File: src/rtl/rs232_tx_arb.sv
// rs232_tx_arb: message-level round-robin arbiter sharing one rs232_tx_ctrl
// among NREQ byte-stream requesters. A grant lasts until the owner's req_last
// byte is taken, or until the watchdog sees the owner go quiet for too long.
// Pure pass-through on the rdy/val/bits handshake; no buffering.
module rs232_tx_arb #(
   parameter  int NREQ    = 4,
   parameter  int TIMEOUT = 65535,
   localparam int OW      = (NREQ > 1) ? $clog2(NREQ) : 1,
   localparam int CW      = (TIMEOUT > 0) ? $clog2(TIMEOUT + 1) : 1
) (
   input  logic                 clk,
   input  logic                 rst,
   input  logic [NREQ-1:0]      i_req_val,
   input  logic [NREQ-1:0][7:0] i_req_bits,
   input  logic [NREQ-1:0]      i_req_last,
   output logic [NREQ-1:0]      o_req_rdy,
   input  logic                 i_tx_rdy,
   output logic                 o_tx_val,
   output logic [7:0]           o_tx_bits,
   output logic [OW-1:0]        o_owner,
   output logic                 o_busy,
   output logic                 o_timeout_evt
);

   typedef enum logic {S_IDLE, S_LOCKED} state_t;

   state_t        r_state, w_state_nxt;
   logic [OW-1:0] r_ptr, w_ptr_nxt;
   logic [OW-1:0] r_owner, w_owner_nxt;
   logic [OW-1:0] w_sel, w_own_inc;
   logic [CW-1:0] r_cnt, w_cnt_nxt;
   logic          r_evt, w_evt_nxt;
   logic          w_found, w_locked, w_own_val, w_xfer;

   assign w_locked  = (r_state == S_LOCKED);
   assign w_own_val = i_req_val[r_owner];
   assign w_xfer    = w_locked && w_own_val && i_tx_rdy;

   // Next round-robin start point: owner + 1, wrapping at NREQ.
   always_comb begin
      w_own_inc = r_owner + 1'b1;
      if (int'(r_owner) == NREQ - 1) w_own_inc = '0;
   end

   // Circular priority search starting at r_ptr; the lowest offset wins, so
   // iterate from the farthest offset down and let nearer hits overwrite.
   always_comb begin
      logic [OW-1:0] v_idx;
      w_found = 1'b0;
      w_sel   = '0;
      v_idx   = '0;
      for (int k = NREQ - 1; k >= 0; k--) begin
         v_idx = OW'((int'(r_ptr) + k) % NREQ);
         if (i_req_val[v_idx]) begin
            w_found = 1'b1;
            w_sel   = v_idx;
         end
      end
   end

   // Lock FSM next state plus pointer, owner, watchdog counter and event.
   always_comb begin
      w_state_nxt = r_state;
      w_ptr_nxt   = r_ptr;
      w_owner_nxt = r_owner;
      w_cnt_nxt   = r_cnt;
      w_evt_nxt   = 1'b0;
      case (r_state)
         S_IDLE: begin
            if (w_found) begin
               w_state_nxt = S_LOCKED;
               w_owner_nxt = w_sel;
               w_cnt_nxt   = '0;
            end
         end
         S_LOCKED: begin
            if (w_xfer) begin
               w_cnt_nxt = '0;
               if (i_req_last[r_owner]) begin
                  w_state_nxt = S_IDLE;
                  w_ptr_nxt   = w_own_inc;
               end
            end else if (!w_own_val) begin
               // Owner has nothing to send; backpressure alone never counts.
               if (TIMEOUT != 0 && (int'(r_cnt) + 1 >= TIMEOUT - 1)) begin
                  w_state_nxt = S_IDLE;
                  w_ptr_nxt   = w_own_inc;
                  w_evt_nxt   = 1'b1;
                  w_cnt_nxt   = '0;
               end else if (r_cnt != {CW{1'b1}}) begin
                  w_cnt_nxt = r_cnt + 1'b1;
               end
            end
         end
         default: w_state_nxt = S_IDLE;
      endcase
   end

   // State register with synchronous reset.
   always_ff @(posedge clk) begin
      if (rst) begin
         r_state <= S_IDLE;
         r_ptr   <= '0;
         r_owner <= '0;
         r_cnt   <= '0;
         r_evt   <= 1'b0;
      end else begin
         r_state <= w_state_nxt;
         r_ptr   <= w_ptr_nxt;
         r_owner <= w_owner_nxt;
         r_cnt   <= w_cnt_nxt;
         r_evt   <= w_evt_nxt;
      end
   end

   // Combinational steering of the owner's handshake onto the transmitter.
   always_comb begin
      o_tx_val  = w_locked && w_own_val;
      o_tx_bits = i_req_bits[r_owner];
      o_req_rdy = '0;
      for (int i = 0; i < NREQ; i++)
         o_req_rdy[i] = w_locked && (r_owner == OW'(i)) && i_tx_rdy;
   end

   assign o_owner       = r_owner;
   assign o_busy        = w_locked;
   assign o_timeout_evt = r_evt;

endmodule

File: config.mk
export PLATFORM = ihp-sg13g2
export DESIGN_NAME = rs232_tx_arb
export DESIGN_NICKNAME = d
export VERILOG_FILES = /design/src/rtl/rs232_tx_arb.sv
export SDC_FILE = /design/constraint.sdc
export NUM_CORES = 1
export LEC_CHECK = 0
export ABC_AREA = 1
export BUFFER_PORTS_ARGS = -buffer_cell sg13g2_buf_2
export CAP_MARGIN = 10
export CORE_MARGIN = 20
export CORE_UTILIZATION = 25
export DETAILED_ROUTE_END_ITERATION = 12
export GPL_TIMING_DRIVEN = 1
export PLACE_DENSITY_LB_ADDON = 0.2
export SYNTH_ARGS = -nofsm -noshare
export SYNTH_HDL_FRONTEND = slang
export SYNTH_SLANG_ARGS = --single-unit
File: constraint.sdc
create_clock -name clk -period 3.3 [get_ports clk]
set_clock_uncertainty 0.1 [all_clocks]
set_input_delay 0.66 -clock clk [delete_from_list [all_inputs] [get_ports clk]]
set_output_delay 0.66 -clock clk [all_outputs]
set_load 0.01 [all_outputs]
== Word-level counts from Yosys, hierarchy flattened ==
Index checks and enable logic that the tools add are counted.
W data, S select, Z words.
Word-level totals
  bits in registers: 22
  output and inout port bits: 17
  bits of input ports: 43
Cells by class
  magnitude comparators: 6
  bitwise logic cells: 1
  add/subtract/negate cells: 6
  reductions and logical operators: 16
  multiplexer cells: 40
  eq/ne operators: 10
Operators with widths (number)
  $mux W16: 5
  $pmux W16 S2: 1
  $mux W2: 9
  $add A16 B1 Y17 const B: 1
  $ge A17 B16 Y1 const B: 1
  $add A16 B1 Y16 const B: 1
  $bmux W8 S2: 1
  $mux W1: 16
  $ne A16 B16 Y1 const B: 1
  $lt A2 B3 Y1 const B: 5
  $bmux W1 S2: 6
  $logic_and A1 B1 Y1: 10
  $mux W8: 1
  $add A2 B1 Y2 const B: 2
  $add A2 B2 Y2 const B: 2
  $eq A2 B1 Y1 const B: 2
  $eq A2 B2 Y1 const B: 2
  $ne A2 B1 Y1 const B: 2
  $ne A4 B1 Y1 const B: 1
  $reduce_and A4 Y1: 1
  $reduce_or A4 Y1: 1
  $ne A3 B2 Y1 const B: 1
  $reduce_and A3 Y1: 1
  $logic_not A2 Y1: 1
  other kinds (5): 5

== Longest topological paths before layout ==
Gate-level depths: netlist of the first run.
  depth in word-level cells: 9
  depth in mapped cells: 13

== Worst setup path before layout of the first run ==
OpenSTA, ideal clock, no wires.
  path kind: in2out
  start point: in i_req_val[2]
  end point: out o_tx_val
  setup slack: 1.604 ns
  cell stages on the path: 4
  arrival time: 0.936 ns
  cells stage by stage: nand3_1 nand2_2 nor2_2 nor2_1
On the way
  longest elaborated chain between the ends: 3
RTL lines
  from (decl): line 13  | input logic [NREQ-1:0] i_req_val,
  $bmux W1 S2: line 36  | assign w_own_val = i_req_val[r_owner];
  $mux W1 (implied by the code): line 36
  $logic_and A1 B1 Y1: line 118  | o_tx_val = w_locked && w_own_val;
  to (decl): line 18  | output logic o_tx_val,
No other way between the ends. The select of a mux whose other input is x is not followed.

== Worst setup path in the final report of the first run ==
  start point: in i_req_val[3]
  end point: reg r_cnt[7]
On the way
  longest elaborated chain between the ends: 8
RTL lines
  $bmux W1 S2: line 54  | if (i_req_val[v_idx]) begin
  $mux W1 (implied by the code): line 54
  $mux W1 (4 in series): line 54
  $ne A2 B2 Y1 (no source line)
  $reduce_and A3 Y1 (no source line)
  to (signal assigned): line 111  | r_cnt <= w_cnt_nxt;
  to (decl): line 31  | logic [CW-1:0] r_cnt, w_cnt_nxt;
Parallel ways exist; a longest one is shown, timed or not. The select of a mux whose other input is x is not followed.
A chain may end at the register's enable or synchronous reset.

==> flow_summary_export.csv, run 1 <==
group,metric,value,unit
final_layout,design_area,3650,µm²
floorplanning,num_tap_cells,0,
pwr,finalPower,626,µW
critical_path,startpoint_type,"primary input",
final_layout,layout_commonest_cell,"buf_2",
critical_path,path_buf_inv,3,
clock_tree,cts_root_buf,"buf_4",
grt,antenna_found_initial,0,
sta,min_period_over_period,62.9,%
sta,finalCriticalPeriod,2.08,ns
min_path,worstHoldStart,"r_cnt[15]",
sta,relSlewSlack,85.5,%
yosys,synthDominantCellAreaShare,37.2,%
clock_tree,cts_resized,0,
sta,grt_setup_unrepaired,"false",
sta,finalMaxSlewViolations,0,
grt,grt_pass1_wl,10.3,mm
detailed_routing,drt_iter0_drc,61,
yosys,synth_area,2900,µm²
detailed_routing,drc,0,
grt,grt_max_degree,9,
sta,fmax,481,MHz
critical_path,path_max_fanout,8,
placement,place_area,3570,µm²
detailed_routing,drt-total-wl,6.62,mm
yosys,synth_compound_area_share,14.6,%
pwr,clock_power_share,19.3,%
floorplanning,placementRows,27,
critical_path,cp_common_cell,"nand2_2",
critical_path,crit_chain,"buf_2 -> nand2_1 -> nand2_1 -> nor2_2 -> nand2_2 -> nand2_2 -> nand3_1 -> nand2_2 -> nand2_2 -> buf_1 -> buf_1 -> nor3_1",
pwr,p_int,480,µW
sta,finalSetupViolations,0,
clock_tree,clk_latency,0.19,ns
detailed_routing,via_count,1647,
min_path,min_path_type,"reg2reg",
floorplanning,core,10900,µm²
yosys,synthTopCellsByArea,"dfrbpq_1 (37%), nand2_1 (12%), a22oi_1 (6.7%), inv_1 (4.5%), nor2_2 (4.5%)",
detailed_routing,via_per_inst,5.28,
clock_tree,cts_sinks,22,
final_layout,antenna_cells_inserted,0,
floorplanning,die_w,148,µm
critical_path,required,3.26,ns
detailed_routing,dr.pass1.iters,4,
final_layout,layout-drive-gt1-share,31.7,%
yosys,syn-instance-count,222,
pwr,p_leak,0.461,µW
placement,dp_hpwl,5.61,mm
run_status,status,"finished clean",
grt,grt_pass1_vias,1634,
sta,tightest_slew,0.364,ns
yosys,muxShareOfSynthArea,0,%
grt,grt_overflow,0,
critical_path,crit_path_start,"i_req_val[3]",
critical_path,end_kind,"flop",
clock_tree,hold_buffers,0,
clock_tree,cts_buffers,5,
floorplanning,die_area,21800,µm²
yosys,postSynthAreaPerCell,13.0,µm²
clock_tree,cts_tree,"built",
yosys,synth-xor-area-share,2.51,%
critical_path,cp_slowest_stage_delay,0.31,ns
yosys,yosys_warnings,1,
sta,hold-worst-slack,0.201,ns
final_layout,post-route-util,33.4,%
floorplanning,start_util,26.5,%
clock_tree,htree_levels,2,
critical_path,path_delay_family,"simple AND/OR/NAND/NOR gates",
floorplanning,die_h,148,µm
sta,timing.final.hold_violations,0,
yosys,synth_seq_cells,22,
critical_path,cpMaxStageDelayCell,"nand3_1",
yosys,ys_seq_area_share,37.2,%
critical_path,critical_path_class,"in2reg",
clock_tree,cts_setup_buffers,0,
pwr,p_comb_share,20.7,%
detailed_routing,ant_nets,0,
pwr,p_seq_share,60.0,%
pwr,p_sw,145,µW
placement,portBuffers,59,
clock_tree,clockBufferDepth,2,
yosys,synthSimpleGateAreaFrac,37.6,%
critical_path,arrival,2.04,ns
job,maxCapViolCount,0,
sta,tns,0,ns
yosys,ys_types,30,
critical_path,r2r_start,"r_ptr[0]",
sta,fanout_violations,0,
critical_path,rrSetupSlack,1.42,ns
final_layout,layout_common_cells,"buf_2 (59), nand2_1 (46), inv_1 (26), dfrbpq_1 (22), tiehi (22)",
yosys,yosys.area.top_type,"dfrbpq_1",
yosys,synth_comb_area_leader,"simple AND/OR/NAND/NOR gates",
pwr,power_per_cell_area,171,nW/µm²
grt,track_usage,4.17,%
final_layout,fin_nets,355,
pwr,sw_frac_of_total,23.1,%
floorplanning,io_pins,60,
clock_tree,clk_pin_slew_worst_paths,0.05,ns
placement,gp_congestion,0.578,
detailed_routing,wl_per_cell,21.2,µm
final_layout,area_delta_synth_final,26.0,%
pwr,peakVddDrop,0.00195,V
## through the flow
step	cells	setup WS, ns
global placement	305	1.11
detailed placement	305	1.01
global route	312	1.07
CTS	312	1.22
finish	312	1.22
floorplan	243	1.60
## cell type report
cell class	count	area, µm²
Clock buffer	5	72.6
Clock inverter	2	10.9
Fill cell	766	7280
Inverter	27	156
Multi-Input combinational cell	168	1590
Sequential cell	22	1080
Tie cell	22	160
Timing Repair Buffer	66	586
## final timing paths
| kind | endpoint | cells past startpoint |
|---|---|---|
| min reg2reg | r_cnt[15] | 2 |
| max reg2reg | r_cnt[7] | 12 |
| min | r_cnt[15] | 2 |
| max | r_cnt[7] | 12 |
## cell usage after synthesis, drive strengths merged
cell / instances
tiehi: 1
nor3: 13
buf: 4
nor4: 1
nand2b: 3
and2: 2
nand3: 11
dfrbpq: 22
o21ai: 8
a22oi: 18
or2: 1
inv: 27
xor2: 2
nor2: 27
a21o: 1
nand2: 56
nand4: 2
nand3b: 1
xnor2: 3
a21oi: 14
nor2b: 5
## cell families (layout without fill, tap and decap cells)
logic type | count (synthesis) | after routing
simple gates | 122 | 122
compound gates | 41 | 41
buf+inv | 31 | 100
flops | 22 | 22
xor+xnor | 5 | 5
other cells | 1 | 22
## flip-flops by register name, indices dropped and copies added, names as in the netlist
| name | flops |
|---|---|
| o_timeout_evt | 1 |
| r_ptr | 2 |
| o_busy | 1 |
| r_cnt | 16 |
| o_owner | 2 |
## layer usage
| metal | track usage, % | vias up | routed length, µm | part of all wire [%] |
|---|---|---|---|---|
| Metal1 | - | 905 | - | - |
| Metal2 | 10.7 | 722 | 3610 | 55 |
| Metal3 | 6.51 | 20 | 2940 | 44 |
| Metal4 | 0 | 0 | 62 | 0.94 |
| Metal5 | 0 | - | 0 | 0 |
## worst register-to-register path: cells and delay by family (launching register included)
family                 cells  stage delay (ns)
flip-flops                 1             0.29
AND/OR/NAND/NOR            9             0.97
buffers and inverters      3             0.41
## power groups by stage
stage / Combinational, µW / Sequential (µW) / Clock (µW)
final: 129 / 376 / 121
after global routing: 143 / 376 / 136
after CTS: 130 / 376 / 124
after detailed placement: 129 / 381 / 0
after global placement: 129 / 381 / 0
after floorplan: 80.0 / 379 / 0
Power figures use the tool's default switching activity.
==> run 2, diff against run 1 <==
--- a/config.mk
+++ b/config.mk
@@ -5,7 +5,7 @@
 export SDC_FILE = /design/constraint.sdc
 export NUM_CORES = 1
 export LEC_CHECK = 0
-export ABC_AREA = 1
+export ABC_AREA = 0
 export BUFFER_PORTS_ARGS = -buffer_cell sg13g2_buf_2
 export CAP_MARGIN = 10
 export CORE_MARGIN = 20
==> constraint.sdc (replaced) <==
create_clock -name clk -period 1.9 [get_ports clk]
set_clock_uncertainty 0.1 [all_clocks]
set_input_delay 0.38 -clock clk [delete_from_list [all_inputs] [get_ports clk]]
set_output_delay 0.38 -clock clk [all_outputs]
set_load 0.01 [all_outputs]
==> flow_summary_export.csv, run 2 <==
group,metric,value,unit
final_layout,largest_register,"r_cnt",
floorplanning,start_util,26.7,%
min_path,whs_endpoint,"r_cnt[15]",
grt,grt_max_degree,9,
sta,finalSetupViolations,0,
grt,antenna_found_initial,0,
detailed_routing,drc,0,
yosys,syn-instance-count,164,
floorplanning,num_tap_cells,0,
floorplanning,core,10200,µm²
yosys,ys_seq_area_share,39.4,%
yosys,synth_most_common_cell,"dfrbpq_1",
final_layout,multi_input_area,1480,µm²
pwr,p_sw,198,µW
final_layout,fin_nets,299,
floorplanning,die_w,145,µm
grt,grt_overflow,0,
pwr,power_per_cell_area,295,nW/µm²
run_status,status,"finished clean",
clock_tree,htree_levels,2,
final_layout,layout_common_cells,"buf_2 (60), dfrbpq_1 (22), tiehi (22), nor2_1 (16), nand3_1 (15)",
final_layout,area_delta_synth_final,28.0,%
clock_tree,clockBufferDepth,2,
pwr,clock_power_share,19.7,%
floorplanning,placementRows,26,
critical_path,r2r-end,"r_cnt[13]",
sta,grt_setup_unrepaired,"false",
pwr,p_int,835,µW
placement,portBuffers,59,
critical_path,critical_path_class,"reg2out",
job,maxCapViolCount,0,
min_path,whs_path_depth,2,
sta,fmax,613,MHz
yosys,synthDominantCellAreaShare,39.4,%
sta,tightest_slew,0.364,ns
pwr,sw_frac_of_total,19.1,%
critical_path,startpoint_type,"flop",
detailed_routing,via_count,1423,
sta,finalMaxSlewViolations,0,
yosys,synth_top_flop_cell,"dfrbpq_1",
sta,relSlewSlack,85.5,%
clock_tree,cts_buffers,5,
grt,track_usage,3.96,%
yosys,synth_area,2730,µm²
grt,grt_pass1_vias,1549,
detailed_routing,wl_per_cell,23.2,µm
clock_tree,cts_sinks,22,
yosys,yosys.area.top_type,"dfrbpq_1",
detailed_routing,drt_iter0_drc,58,
min_path,min_path_type,"reg2reg",
clock_tree,cts_tree,"built",
detailed_routing,drt-total-wl,5.94,mm
critical_path,rrSetupSlack,0.36,ns
detailed_routing,metal2_length,2.86,mm
final_layout,layout-drive-gt1-share,26.6,%
detailed_routing,wl_metal4,18,µm
sta,tns,0,ns
clock_tree,clk_latency,0.19,ns
clock_tree,hold_buffers,0,
critical_path,end_kind,"primary output",
final_layout,antenna_cells_inserted,0,
yosys,synthTopCellsByArea,"dfrbpq_1 (39%), mux4_1 (14%), nand3_1 (5.0%), xor2_1 (4.8%), a21oi_1 (4.6%)",
final_layout,largest_register_ffs,16,
clock_tree,cts_resized,0,
clock_tree,cts_root_buf,"buf_4",
grt,grt_pass1_wl,9.41,mm
yosys,synth_seq_cells,22,
sta,fanout_violations,0,
pwr,p_comb_share,17.5,%
final_layout,post-route-util,34.2,%
yosys,postSynthAreaPerCell,16.7,µm²
yosys,yosys_warnings,1,
final_layout,seq_area,1080,µm²
pwr,peakVddDrop,0.00235,V
final_layout,fill_cells,685,
critical_path,r2r_start,"r_cnt[7]",
detailed_routing,via_per_inst,5.56,
sta,min_period_over_period,85.9,%
critical_path,required,1.42,ns
pwr,p_seq_share,62.8,%
floorplanning,io_pins,60,
pwr,p_leak,0.433,µW
sta,timing.final.hold_violations,0,
clock_tree,cts_setup_buffers,0,
placement,gp_congestion,0.620,
detailed_routing,wl_metal3,3.06,mm
yosys,ys_types,29,
critical_path,arrival,1.15,ns
pwr,finalPower,1030,µW
min_path,worstHoldStart,"r_cnt[15]",
critical_path,path_max_fanout,8,
detailed_routing,ant_nets,0,
detailed_routing,dr.pass1.iters,4,
critical_path,reg2regPathDepth,7,
floorplanning,die_area,20900,µm²
final_layout,layout_commonest_cell,"buf_2",
floorplanning,die_h,145,µm
clock_tree,clk_pin_slew_worst_paths,0.04,ns
sta,finalCriticalPeriod,1.63,ns
placement,dp_hpwl,5.00,mm
yosys,synth_commonest_cells,"dfrbpq_1 (22), nor2_1 (16), nand3_1 (15)",
-- run 2: changes by cell type after synthesis, moves of 10 or more --
cell     change
a22oi_1     -15
inv_1       -14
mux4_1      +10
nand2_1     -37
nand2_2     -10
nor2_2      -10
-- run 2: final cells by class --
| class | instances | area share [%] |
|---|---|---|
| repair buffers | 73 | 18.3 |
| clock inverters | 2 | 0.311 |
| inverters | 10 | 1.56 |
| multi-input cells | 122 | 42.4 |
| flip-flops and latches | 22 | 30.8 |
| tie cells | 22 | 4.56 |
| clock buffers | 5 | 2.07 |
-- run 2: worst max path at each step --
stage               slack, ns      endpoint  cells after the start          from
floorplan                0.47      r_cnt[4]                      5  i_req_val[3]
global placement         0.23      r_cnt[9]                      7  i_req_val[1]
detailed placement       0.22      r_cnt[9]                      7  i_req_val[1]
CTS                      0.24  o_tx_bits[4]                      3    o_owner[1]
global route             0.19      r_cnt[1]                      7      r_cnt[7]
finish                   0.27  o_tx_bits[7]                      3    o_owner[1]
-- run 2: layer usage --
layer / global-route usage [%] / vias up / share of wire [%]
Metal5: 0 / - / 0
Metal4: 0 / 0 / 0.30
Metal3: 7.35 / 8 / 52
Metal2: 8.59 / 629 / 48
Metal1: - / 786 / -
-- run 2: power by group through the flow --
stage	clock [µW]	combinational, µW	sequential (µW)
after floorplan	0	115	652
after global placement	0	182	656
after detailed placement	0	182	657
after CTS	214	182	648
after global routing	235	199	648
final	203	181	648
-- run 2: worst max-delay path: stages (launching register included) --
cell      delay (ns)
dfrbpq_1        0.24
buf_1           0.32
mux4_1          0.31
buf_2           0.10
-- run 2: logic make-up after synthesis --
| family | count (synthesis) | synth area share (%) |
|---|---|---|
| flip-flops | 22 | 39.4 |
| multiplexers | 11 | 14.6 |
| buffers and inverters | 19 | 5.98 |
| AO/OA/AOI/OAI | 33 | 11.9 |
| AND/OR/NAND/NOR | 69 | 23.0 |
| other | 1 | 0.266 |
| XOR/XNOR | 9 | 4.78 |
-- run 2: stage by stage --
step	instances	hold WS (ns)	worst slack [ns]	instance area, µm²
4_1_cts	256	0.203	0.239	3500
3_3_place_gp	249	0.192	0.231	3410
6_report	256	0.204	0.269	3500
5_1_grt	256	0.214	0.194	3500
3_5_place_dp	249	0.189	0.218	3410
2_1_floorplan	185	0.170	0.470	2880
==> run 3, diff against run 2 <==
--- a/config.mk
+++ b/config.mk
@@ -5,14 +5,14 @@
 export SDC_FILE = /design/constraint.sdc
 export NUM_CORES = 1
 export LEC_CHECK = 0
-export ABC_AREA = 0
+export ABC_AREA = 1
 export BUFFER_PORTS_ARGS = -buffer_cell sg13g2_buf_2
 export CAP_MARGIN = 10
 export CORE_MARGIN = 20
 export CORE_UTILIZATION = 25
 export DETAILED_ROUTE_END_ITERATION = 12
 export GPL_TIMING_DRIVEN = 1
-export PLACE_DENSITY_LB_ADDON = 0.2
+export PLACE_DENSITY_LB_ADDON = 0.1
 export SYNTH_ARGS = -nofsm -noshare
 export SYNTH_HDL_FRONTEND = slang
 export SYNTH_SLANG_ARGS = --single-unit
==> flow_summary_export.csv, run 3 (synthesis results as in run 1) <==
group,metric,value,unit
run_status,status,"finished clean",
sta,min_period_over_period,90.0,%
clock_tree,cts_tree,"built",
floorplanning,num_tap_cells,0,
floorplanning,die_h,148,µm
min_path,min_path_type,"reg2reg",
critical_path,required,1.42,ns
sta,finalCriticalPeriod,1.71,ns
clock_tree,cts_setup_buffers,0,
floorplanning,start_util,26.5,%
sta,tightest_slew,0.197,ns
sta,timing.final.hold_violations,0,
final_layout,largest_register,"r_cnt",
pwr,power_per_cell_area,297,nW/µm²
detailed_routing,via_per_inst,5.12,
detailed_routing,drc,0,
critical_path,critical_path_class,"reg2out",
floorplanning,die_area,21800,µm²
final_layout,design_area,3670,µm²
clock_tree,htree_levels,2,
critical_path,crit_path_start,"o_owner[0]",
detailed_routing,wl_per_cell,22.1,µm
final_layout,largest_register_ffs,16,
min_path,worstHoldStart,"r_cnt[15]",
grt,antenna_found_initial,0,
clock_tree,cts_resized,0,
clock_tree,clk_pin_slew_worst_paths,0.04,ns
placement,portBuffers,59,
grt,grt_overflow,0,
critical_path,end_kind,"primary output",
sta,relSlewSlack,92.1,%
clock_tree,cts_buffers,5,
grt,grt_pass1_wl,10.6,mm
placement,place_area,3580,µm²
final_layout,fill_cells,775,
detailed_routing,drt-total-wl,6.89,mm
clock_tree,hold_buffers,0,
sta,finalSetupViolations,0,
critical_path,arrival,1.23,ns
clock_tree,cts_root_buf,"buf_4",
final_layout,fin_nets,355,
clock_tree,clockBufferDepth,2,
critical_path,r2r_start,"o_owner[1]",
floorplanning,placementRows,27,
final_layout,layout_common_cells,"buf_2 (59), nand2_1 (46), inv_1 (26), dfrbpq_1 (22), tiehi (22)",
grt,grt_pass1_vias,1615,
pwr,finalPower,1090,µW
sta,fmax,585,MHz
critical_path,reg2regPathDepth,11,
critical_path,path_max_fanout,7,
floorplanning,io_pins,60,
pwr,p_leak,0.460,µW
final_layout,antenna_cells_inserted,0,
clock_tree,clk_latency,0.19,ns
final_layout,area_delta_synth_final,26.6,%
detailed_routing,ant_nets,0,
grt,grt_max_degree,9,
floorplanning,core,10900,µm²
sta,tns,0,ns
detailed_routing,via_count,1598,
critical_path,startpoint_type,"flop",
min_path,whs_path_depth,2,
detailed_routing,drt_iter0_drc,63,
placement,gp_congestion,0.456,
final_layout,layout_commonest_cell,"buf_2",
detailed_routing,dr.pass1.iters,4,
job,maxCapViolCount,0,
floorplanning,die_w,148,µm
clock_tree,cts_sinks,22,
sta,grt_setup_unrepaired,"false",
sta,finalMaxSlewViolations,0,
pwr,peakVddDrop,0.00319,V
sta,fanout_violations,0,
grt,track_usage,4.44,%
final_layout,layout-drive-gt1-share,32.1,%
placement,dp_hpwl,5.83,mm
run 3: cell types whose count changed in the layout (fill, tap and decap cells not counted), moves of 10 or more:
cell	change
nand2_1	+37
a22oi_1	+15
inv_1	+14
mux4_1	-10
nand2_2	+10
nor2_2	+10
run 3: power by group:
| group | switching, µW | total (µW) | internal (µW) |
|---|---|---|---|
| Clock | 108 | 209 | 100 |
| Combinational | 128 | 226 | 97.8 |
| Sequential | 13.6 | 654 | 640 |
| Total | 250 | 1090 | 838 |
run 3: path summary, 6_finish.rpt:
| path | slack, ns | endpoint |
|---|---|---|
| max | 0.19 | o_tx_bits[0] |
| min reg2reg | 0.20 | r_cnt[15] |
| min | 0.20 | r_cnt[15] |
| max reg2reg | 0.37 | r_cnt[7] |
run 3: final cells by class:
cell class	count	area (µm²)	share of cell area, %
multi-input combinational	168	1590	43.3
tie	22	160	4.36
inverter	27	156	4.26
clock inverter	2	10.9	0.297
timing repair buffer	66	602	16.4
sequential	22	1080	29.4
clock buffer	5	72.6	1.98
run 3: critical path: stages, from the launching register on:
cell and delay (ns):
dfrbpq_1 0.27, buf_1 0.15, nand2_1 0.08, inv_1 0.13
buf_1 0.16, a22oi_1 0.10, nand2_1 0.05, buf_2 0.09
run 3: per-stage QoR:
| stage | utilization, % | instances | hold WS (ns) | worst slack [ns] |
|---|---|---|---|---|
| after floorplan | - | 243 | 0.170 | 0.569 |
| after global placement | 32.8 | 305 | 0.185 | 0.278 |
| after detailed placement | 32.8 | 305 | 0.186 | 0.291 |
| after CTS | 33.5 | 312 | 0.201 | 0.167 |
| after global routing | 33.5 | 312 | 0.208 | 0.0518 |
| final | 33.5 | 312 | 0.198 | 0.189 |
run 3: routing by layer:
metal	routed length, µm	vias to the layer above	GRT usage, %
Metal2	4500	678	13.3
Metal1	-	908	-
Metal5	0	-	0
Metal4	65	0	0
Metal3	2320	12	5.48
